`src/rtl/apb_txn_arbiter_pkg.sv`:
```
// Shared definitions for the APB transaction arbiter: FSM state encodings and a
// constant clog2 helper used for index widths.
package apb_txn_arbiter_pkg;

    localparam logic [1:0] ST_IDLE   = 2'd0;
    localparam logic [1:0] ST_SETUP  = 2'd1;
    localparam logic [1:0] ST_ACCESS = 2'd2;

    // Returns at least 1 so that index vectors never collapse to zero width.
    function automatic int clog2(input int value);
        int result;
        result = 1;
        for (int i = 1; i < 32; i++) begin
            if ((1 << result) < value) begin
                result = i + 1;
            end
        end
        return result;
    endfunction

endpackage

```
`src/rtl/apb_txn_arbiter_rr_pick.sv`:
```
// Combinational round-robin picker: scans upward from i_last+1 (wrapping) and
// returns the first requester as both a one-hot vector and a binary index.
module apb_rr_pick #(
    parameter int N  = 4,
    parameter int IW = 2
) (
    input  logic [N-1:0]  i_req,
    input  logic [IW-1:0] i_last,
    output logic [N-1:0]  o_oh,
    output logic [IW-1:0] o_idx
);

    logic w_found;
    int   w_cand;

    always_comb begin
        o_oh    = '0;
        o_idx   = '0;
        w_found = 1'b0;
        w_cand  = 0;
        for (int k = 1; k <= N; k++) begin
            w_cand = int'(i_last) + k;
            if (w_cand >= N) begin
                w_cand = w_cand - N;
            end
            if (!w_found && i_req[w_cand]) begin
                w_found        = 1'b1;
                o_oh[w_cand]   = 1'b1;
                o_idx          = IW'(w_cand);
            end
        end
    end

endmodule

```
`src/rtl/apb_txn_arbiter.sv`:
```
// Multi-master APB arbiter funnelling MASTER_PORTS requesters onto one APB bus.
// Optional ACCESS-phase timeout with error response: define APB_ARB_TIMEOUT_EN.
module apb_txn_arbiter
    import apb_txn_arbiter_pkg::*;
#(
    parameter int MASTER_PORTS   = 4,
    parameter int BUS_WIDTH      = 16,
    parameter int DATA_WIDTH     = 16,
    parameter int TIMEOUT_CYCLES = 255
) (
    input  logic                               clk,
    input  logic                               rst,
    input  logic [MASTER_PORTS*BUS_WIDTH-1:0]  S_PADDR,
    input  logic [MASTER_PORTS-1:0]            S_PWRITE,
    input  logic [MASTER_PORTS-1:0]            S_PSELx,
    input  logic [MASTER_PORTS-1:0]            S_PENABLE,
    input  logic [MASTER_PORTS*DATA_WIDTH-1:0] S_PWDATA,
    output logic [MASTER_PORTS*DATA_WIDTH-1:0] S_PRDATA,
    output logic [MASTER_PORTS-1:0]            S_PREADY,
    output logic [MASTER_PORTS-1:0]            S_PSLVERR,
    output logic [BUS_WIDTH-1:0]               M_PADDR,
    output logic                               M_PWRITE,
    output logic                               M_PSEL,
    output logic                               M_PENABLE,
    output logic [DATA_WIDTH-1:0]              M_PWDATA,
    input  logic [DATA_WIDTH-1:0]              M_PRDATA,
    input  logic                               M_PREADY,
    output logic [MASTER_PORTS-1:0]            grant,
    output logic [clog2(MASTER_PORTS)-1:0]     grant_idx
);

    localparam int IW = clog2(MASTER_PORTS);

    logic [1:0]              r_state;
    logic [1:0]              w_nextState;
    logic [MASTER_PORTS-1:0] r_grant;
    logic [IW-1:0]           r_grantIdx;
    logic [IW-1:0]           r_lastGrant;
    logic [BUS_WIDTH-1:0]    r_paddr;
    logic                    r_pwrite;
    logic [DATA_WIDTH-1:0]   r_pwdata;

    logic [MASTER_PORTS-1:0] w_pickOh;
    logic [IW-1:0]           w_pickIdx;
    logic                    w_award;
    logic                    w_done;
    logic                    w_respond;
    logic                    w_timeout;
    logic                    w_slvErr;
    logic [BUS_WIDTH-1:0]    w_winAddr;
    logic                    w_winWrite;
    logic [DATA_WIDTH-1:0]   w_winWdata;

    // Master-side PENABLE carries no information the arbiter needs.
    logic w_unusedPenable;
    assign w_unusedPenable = ^S_PENABLE;

    apb_rr_pick #(
        .N  (MASTER_PORTS),
        .IW (IW)
    ) u_pick (
        .i_req  (S_PSELx),
        .i_last (r_lastGrant),
        .o_oh   (w_pickOh),
        .o_idx  (w_pickIdx)
    );

    assign w_award = (r_state == ST_IDLE) && (|S_PSELx);
    assign w_done  = M_PREADY || w_timeout;

    always_comb begin
        w_winAddr  = '0;
        w_winWrite = 1'b0;
        w_winWdata = '0;
        for (int i = 0; i < MASTER_PORTS; i++) begin
            if (w_pickOh[i]) begin
                w_winAddr  = S_PADDR[i*BUS_WIDTH +: BUS_WIDTH];
                w_winWrite = S_PWRITE[i];
                w_winWdata = S_PWDATA[i*DATA_WIDTH +: DATA_WIDTH];
            end
        end
    end

    always_comb begin
        w_nextState = r_state;
        case (r_state)
            ST_IDLE:   if (|S_PSELx) w_nextState = ST_SETUP;
            ST_SETUP:  w_nextState = ST_ACCESS;
            ST_ACCESS: if (w_done) w_nextState = ST_IDLE;
            default:   w_nextState = ST_IDLE;
        endcase
    end

    always_ff @(posedge clk) begin
        if (rst) begin
            r_state     <= ST_IDLE;
            r_grant     <= '0;
            r_grantIdx  <= '0;
            r_lastGrant <= IW'(MASTER_PORTS - 1);
            r_paddr     <= '0;
            r_pwrite    <= 1'b0;
            r_pwdata    <= '0;
        end else begin
            r_state <= w_nextState;
            if (w_award) begin
                r_grant     <= w_pickOh;
                r_grantIdx  <= w_pickIdx;
                r_lastGrant <= w_pickIdx;
                r_paddr     <= w_winAddr;
                r_pwrite    <= w_winWrite;
                r_pwdata    <= w_winWdata;
            end
        end
    end

`ifdef APB_ARB_TIMEOUT_EN
    localparam int TW = clog2(TIMEOUT_CYCLES + 1);
    logic [TW-1:0] r_toCnt;

    // Counts completed ACCESS cycles; the limit fires on the TIMEOUT_CYCLES-th one.
    always_ff @(posedge clk) begin
        if (rst) begin
            r_toCnt <= '0;
        end else if ((r_state == ST_ACCESS) && !w_done) begin
            r_toCnt <= r_toCnt + TW'(1);
        end else begin
            r_toCnt <= '0;
        end
    end

    assign w_timeout = (r_state == ST_ACCESS) && (r_toCnt == TW'(TIMEOUT_CYCLES - 1));
    assign w_slvErr  = w_timeout && !M_PREADY;
`else
    logic w_unusedTimeout;
    assign w_unusedTimeout = (TIMEOUT_CYCLES != 0);
    assign w_timeout       = 1'b0;
    assign w_slvErr        = 1'b0;
`endif

    // Responses are suppressed while rst is high so an aborted transfer never completes.
    assign w_respond = !rst && (r_state == ST_ACCESS) && w_done;

    always_comb begin
        S_PREADY  = '0;
        S_PSLVERR = '0;
        S_PRDATA  = '0;
        for (int i = 0; i < MASTER_PORTS; i++) begin
            if (w_respond && r_grant[i]) begin
                S_PREADY[i]  = 1'b1;
                S_PSLVERR[i] = w_slvErr;
                S_PRDATA[i*DATA_WIDTH +: DATA_WIDTH] = M_PREADY ? M_PRDATA : '0;
            end
        end
    end

    assign M_PSEL    = (r_state == ST_SETUP) || (r_state == ST_ACCESS);
    assign M_PENABLE = (r_state == ST_ACCESS);
    assign M_PADDR   = r_paddr;
    assign M_PWRITE  = r_pwrite;
    assign M_PWDATA  = r_pwdata;
    assign grant     = r_grant;
    assign grant_idx = r_grantIdx;

endmodule

```
`config.mk`:
```
export PLATFORM = ihp-sg13g2
export DESIGN_NAME = apb_txn_arbiter
export DESIGN_NICKNAME = d
export VERILOG_FILES = /design/src/rtl/apb_txn_arbiter_pkg.sv /design/src/rtl/apb_txn_arbiter_rr_pick.sv /design/src/rtl/apb_txn_arbiter.sv
export SDC_FILE = /design/constraint.sdc
export NUM_CORES = 1
export LEC_CHECK = 0
export BUFFER_PORTS_ARGS = -buffer_cell sg13g2_buf_4
export CAP_MARGIN = 20
export CORE_MARGIN = 20
export CORE_UTILIZATION = 42
export DETAILED_ROUTE_END_ITERATION = 10
export HOLD_SLACK_MARGIN = 0.1
export PLACE_DENSITY = 0.86
export SYNTH_ARGS = -nofsm -noshare
export SYNTH_HDL_FRONTEND = slang
export SYNTH_SLANG_ARGS = --single-unit
```
`constraint.sdc`:
```
create_clock -name clk -period 1.4 [get_ports clk]
set_input_delay 0.28 -clock clk [delete_from_list [all_inputs] [get_ports clk]]
set_output_delay 0.28 -clock clk [all_outputs]
set_load 0.05 [all_outputs]
```
==> flow_summary.json, run 1 <==
{
  "outcome": "complete, but fails checks",
  "failed_checks": "setup timing",
  "number_of_tap_cells_added_at_floorplan": 0,
  "cp_data_arrival_time_ps": 1210,
  "yosys_register_bits": 43,
  "drt_drc_violations_left": 0,
  "fp.dieH_um": 154,
  "fraction_of_power_consumed_by_sequential_logic_pct": 50.1,
  "crit_path_top_delay_cell": "dfrbpq_2",
  "endpoint_kind": "output pin",
  "clock_tree.htree_level_count": 3,
  "power.share.switching_pct": 29.9,
  "leak_nw": 246,
  "globalRouteOverflowTotal": 0,
  "max_fanout_violation_count": 0,
  "clock_skew_ps": 5.50,
  "fin_nets": 886,
  "power-per-cell-area_nw_per_um2": 360,
  "routedWlPerCell_um": 35.7,
  "crit_fanout": 6,
  "io-pin-count": 272,
  "clock-sinks": 43,
  "timing.hold.worst.class": "primary input to register",
  "number_of_routed_nets_with_antenna_violations": 0,
  "min_period_over_period_pct": 106,
  "grt_first_pass_wirelength_um": 34900,
  "total_power_mw": 3.90,
  "setup_viol": 64,
  "rsz_0062_raised_after_global_routing": "yes",
  "port_buffers": 263,
  "maxClockFrequency_mhz": 671,
  "yosysWarningCount": 1,
  "drt-initial-drc-count": 350,
  "gpl.final_weighted_congestion": 0.644,
  "clock_latency_ps": 230,
  "critical_path.cell_chain": "nor2b_2 > and3_2 > nand2_2 > buf_8 > nor2_2 > buf_8",
  "syn_avg_cell_area_um2": 14.5,
  "report.final.hold_viol_count": 0,
  "maximum_number_of_pins_on_one_net_before_global_route_repair": 9,
  "synth_top_area_share_pct": 38.9,
  "fp.coreArea_um2": 12400,
  "dr_total_vias": 4322,
  "all_layer_global_routing_usage_pct": 13.7,
  "final_layout_size_suffix_gt1_share_pct": 53.0,
  "synth_cell_type_count": 29,
  "grt_antenna_before_repair": 0,
  "drv_slew": 0,
  "worst_ep_required_time_ps": 1120,
  "p_int_mw": 2.74,
  "dieArea_um2": 23600,
  "std_cell_rows": 29,
  "max-vdd-ir-drop_mv": 4.15,
  "initial_core_util_pct": 43.6,
  "netlist_instances": 374,
  "worstSetupPathType": "register to output pin",
  "timing.final.ws_setup_ps": -89.5,
  "cp_top_family": "simple AND/OR/NAND/NOR gates",
  "synth_area_leader_cell": "dfrbpq_1",
  "vias_in_the_first_global_route": 4305,
  "drv_cap": 0,
  "timing.critical_path.from_type": "register",
  "chipWidth_um": 154,
  "synth.yosys.seq_area_share_pct": 38.9,
  "critPathMostFrequentCell": "buf_8",
  "num_antenna_cells": 0,
  "detailed_place_hpwl_um": 19300,
  "final_cells": 730,
  "share_clk_of_total_power_pct": 13.6,
  "worst-r2r-setup-slack_ps": 80,
  "power_frac_comb_pct": 36.3,
  "final.min_clock_period_ps": 1490,
  "cts_made_buffers": 9,
  "path_clk_slew_ps": 50,
  "synth_area_leaders": "dfrbpq_1 (39%), nor2_1 (9.8%), a221oi_1 (9.4%)",
  "dp.cells": 707,
  "drt-pass1-iter-count": 5,
  "cts_max_path_buffers": 2,
  "layout-area-overhead-vs-synth_pct": 101,
  "vias_per_cell": 5.92,
  "relSlewSlack_pct": 90.1,
  "timing.critical_path.slowest_cell_delay_ps": 200,
  "timing.critical_path.buf_inv": 2,
  "tightest_slew_ps": 249,
  "power.switching_mw": 1.17,
  "clock_tree_from_tritoncts": "built",
  "syn_std_cell_area_um2": 5410,
  "clk_root_buffer_cell": "buf_4",
  "wirelength_um": 26100
}
-- cells by family after synthesis --
| group | share of synthesized area (%) |
|---|---|
| flops | 38.9 |
| buf+inv | 11.8 |
| compound gates | 31.2 |
| simple gates | 17.8 |
| other cells | 0.268 |
-- power by group through the flow --
| stage | registers (mW) | clock network, mW | logic (mW) |
|---|---|---|---|
| 6_report | 1.96 | 0.531 | 1.42 |
| 5_1_grt | 1.97 | 0.593 | 1.49 |
| 4_1_cts | 1.95 | 0.541 | 1.37 |
| 3_5_place_dp | 1.97 | 0 | 1.35 |
| 3_3_place_gp | 1.97 | 0 | 1.32 |
| 2_1_floorplan | 2.21 | 0 | 0.512 |
-- what timing repair did --
item                       in CTS  in global routing
gates resized for setup       108                 21
pin swaps                      18                 17
hold endpoints to repair        0                  0
hold buffers                    0                  0
setup endpoints to repair      67                 73
setup buffers                   7                  3
-- cell usage in the layout, fill, tap and decap left out, drive strengths merged, types with 2 or more instances in the layout --
master / synthesis / routed
nor2: 73 / 73
a21oi: 46 / 46
dfrbpq: 43 / 43
o21ai: 41 / 41
nand2: 32 / 32
and3: 2 / 2
a221oi: 35 / 35
a21o: 3 / 3
nand2b: 3 / 3
and4: 2 / 2
tiehi: 1 / 43
a22oi: 32 / 32
or2: 3 / 3
inv: 10 / 15
tielo: 1 / 4
nor2b: 5 / 5
buf: 37 / 346
-- registers in the layout (all words and copies together) (netlist names) --
signal	cells
M_PADDR	16
M_PWDATA	16
M_PWRITE	1
grant	4
grant_idx	2
r_lastGrant	2
r_state	2
-- path summary, 6_finish.rpt --
path	end	cells past startpoint	from
max	S_PRDATA[39]	6	r_state[1]
min	M_PWDATA[9]	3	S_PWDATA[25]
max reg2reg	M_PADDR[5]	8	r_lastGrant[1]
min reg2reg	M_PADDR[7]	2	M_PADDR[7]
-- final cells by class --
cell class / instances / area, um2
Multi-Input combinational cell: 279 / 2890
Clock buffer: 9 / 131
Tie cell: 47 / 341
Timing Repair Buffer: 337 / 5290
Sequential cell: 43 / 2110
Fill cell: 411 / 1570
Clock inverter: 5 / 27.2
Inverter: 10 / 70.8
-- through the flow --
stage	worst slack [ps]	TNS [ps]	area [um2]	util [%]	hold slack, ps
5_1_grt	-169	-7510	10900	87.4	244
6_report	-89.5	-2840	10900	87.4	261
3_5_place_dp	28.9	0	9720	78.3	312
4_1_cts	-25.0	-449	10700	85.9	245
3_3_place_gp	52.6	0	9720	78.3	291
2_1_floorplan	-52.2	-2410	5880	-	316
-- worst reg2reg max path, stage delays in order, from the launching register on --
cell	delay (ps)
dfrbpq_1	260
buf_1	140
nand2_1	70
a21oi_1	90
a21o_1	150
buf_4	170
buf_4	130
a22oi_1	90
a21oi_1	100
-- metal layers --
layer	vias to the layer above	routed length [um]	global-route usage, %
Metal3	211	11900	22.0
Metal2	2054	12400	34.0
Metal5	-	4	0
Metal4	2	1730	0.214
Metal1	2055	-	-
-- cell usage after synthesis --
cell and number:
nor2_1 73, a21oi_1 45, dfrbpq_1 43, o21ai_1 41
a221oi_1 35, a22oi_1 32, nand2_1 28, buf_4 12
buf_1 11, buf_8 11, inv_1 9, nand2_2 4
nor2b_1 4, a21o_1 3, buf_2 3, nand2b_1 3
and3_1 2, and4_2 2, dlygate4sd2_1 2, or2_1 2
a21oi_2 1, dlygate4sd1_1 1, inv_2 1, nand4_1 1
nor2b_2 1, nor4_1 1, or2_2 1, tiehi 1
tielo 1
Power figures use the tool's default switching activity.
==> run 2: changes to the inputs <==
Settings changed: BUFFER_PORTS_ARGS -buffer_cell sg13g2_buf_4 to default, CORE_UTILIZATION 42 to 50, DONT_BUFFER_PORTS from default to 1, PLACE_DENSITY 0.86 to 0.71, SKIP_CTS_REPAIR_TIMING from default to 1.
==> run 2 against run 1 <==
- final area down 27%
- final cell count down 26%
- count of clock-buffer cells in the layout unchanged
- the flow still finishes with violations (setup timing)
- highest routed layer unchanged
- largest power group unchanged
==> flow_summary.json, run 2 (synthesis results as in run 1) <==
{
  "outcome": "complete, but fails checks",
  "failed_checks": "setup timing",
  "drv_slew": 0,
  "tns_ps": -1720,
  "clock-sinks": 43,
  "number_of_routed_nets_with_antenna_violations": 0,
  "critPathMostFrequentCell": "buf_8",
  "detailed_place_hpwl_um": 16300,
  "dp.cells": 502,
  "timing.final.ws_setup_ps": -82.9,
  "commonest_non_fill_non_tap_cells_in_the_layout": "buf_8 (75), nor2_2 (63), buf_1 (53)",
  "drv_cap": 0,
  "initial_core_util_pct": 53.1,
  "crit_path_top_delay_cell": "dfrbpq_2",
  "drt_drc_violations_left": 0,
  "total_power_mw": 3.38,
  "power-per-cell-area_nw_per_um2": 425,
  "timing.critical_path.slowest_cell_delay_ps": 200,
  "io-pin-count": 272,
  "number_of_tap_cells_added_at_floorplan": 0,
  "routedWlPerCell_um": 37.1,
  "grt_first_pass_wirelength_um": 26800,
  "clk_root_buffer_cell": "buf_4",
  "clock_latency_ps": 220,
  "dr_total_vias": 3539,
  "timing.critical_path.from_type": "register",
  "all_layer_global_routing_usage_pct": 11.8,
  "final.min_clock_period_ps": 1480,
  "drt-initial-drc-count": 281,
  "worstSetupPathType": "register to output pin",
  "relSlewSlack_pct": 88.7,
  "endpoint_kind": "output pin",
  "cts_made_buffers": 9,
  "dieArea_um2": 20700,
  "gpl.final_weighted_congestion": 0.651,
  "rsz_0062_raised_after_global_routing": "yes",
  "post-place-ws_ps": -27.5,
  "path_clk_slew_ps": 50,
  "chipWidth_um": 144,
  "cp_top_family": "simple AND/OR/NAND/NOR gates",
  "globalRouteOverflowTotal": 0,
  "cts_max_path_buffers": 2,
  "max_fanout_violation_count": 0,
  "setup_viol": 50,
  "fin_nets": 693,
  "grt_antenna_before_repair": 0,
  "wirelength_um": 19900,
  "cp_data_arrival_time_ps": 1200,
  "clock_tree.htree_level_count": 3,
  "layout-area-overhead-vs-synth_pct": 46.8,
  "drt-pass1-iter-count": 4,
  "max-vdd-ir-drop_mv": 9.14,
  "clock_tree_from_tritoncts": "built",
  "critical_path_depth": 6,
  "min_period_over_period_pct": 106,
  "fin_worst_hold_slack_ps": 169,
  "leak_nw": 231,
  "critical_path.cell_chain": "nor2b_2 > and3_2 > nand2_2 > buf_8 > nor2_2 > buf_8",
  "final_cells": 537,
  "layout.cells.most_common": "buf_8",
  "timing.critical_path.buf_inv": 2,
  "placement.cell_area_um2": 7350,
  "crit_fanout": 7,
  "vias_in_the_first_global_route": 3336,
  "port_buffers": 0,
  "fp.dieH_um": 144,
  "maximum_number_of_pins_on_one_net_before_global_route_repair": 19,
  "clock_skew_ps": 5.28,
  "tightest_slew_ps": 282,
  "final_layout_size_suffix_gt1_share_pct": 33.7,
  "timing.hold.worst.class": "primary input to register",
  "worst_ep_required_time_ps": 1120,
  "vias_per_cell": 6.59,
  "std_cell_rows": 26,
  "fp.coreArea_um2": 10200,
  "maxClockFrequency_mhz": 674,
  "num_antenna_cells": 0,
  "report.final.hold_viol_count": 0,
  "whs_path_depth": 2,
  "finalCoreUtilization_pct": 78.0,
  "post-route-cell-area_um2": 7950,
  "worstRegToRegCells": 7
}
-- run 2: metal layers --
layer	vias to the layer above	track usage [%]	wire [um]
Metal1	1667	-	-
Metal5	-	0.253	107
Metal4	4	0.528	1060
Metal3	184	20.0	9400
Metal2	1684	27.5	9380
-- run 2: path summary, 6_finish.rpt --
check | startpoint | endpoint | slack, ps
setup / recovery | r_state[1] | S_PRDATA[52] | -80
hold / removal | rst | r_lastGrant[1] | 170
setup reg to reg | r_lastGrant[0] | M_PWDATA[3] | 120
hold reg to reg | r_lastGrant[1] | r_lastGrant[1] | 400
-- run 2: report_power, final --
part | switching [mW] | internal, mW
Sequential | 0.346 | 1.88
Clock | 0.274 | 0.247
Combinational | 0.406 | 0.225
Total | 1.03 | 2.35
-- run 2: final cells by class --
cell class / instances / area [um2]
clock inverters: 5 / 27.2
clock buffers: 9 / 131
repair buffers: 144 / 2370
flip-flops and latches: 43 / 2110
fillers: 395 / 2240
tie cells: 47 / 341
multi-input cells: 279 / 2890
inverters: 10 / 85.3
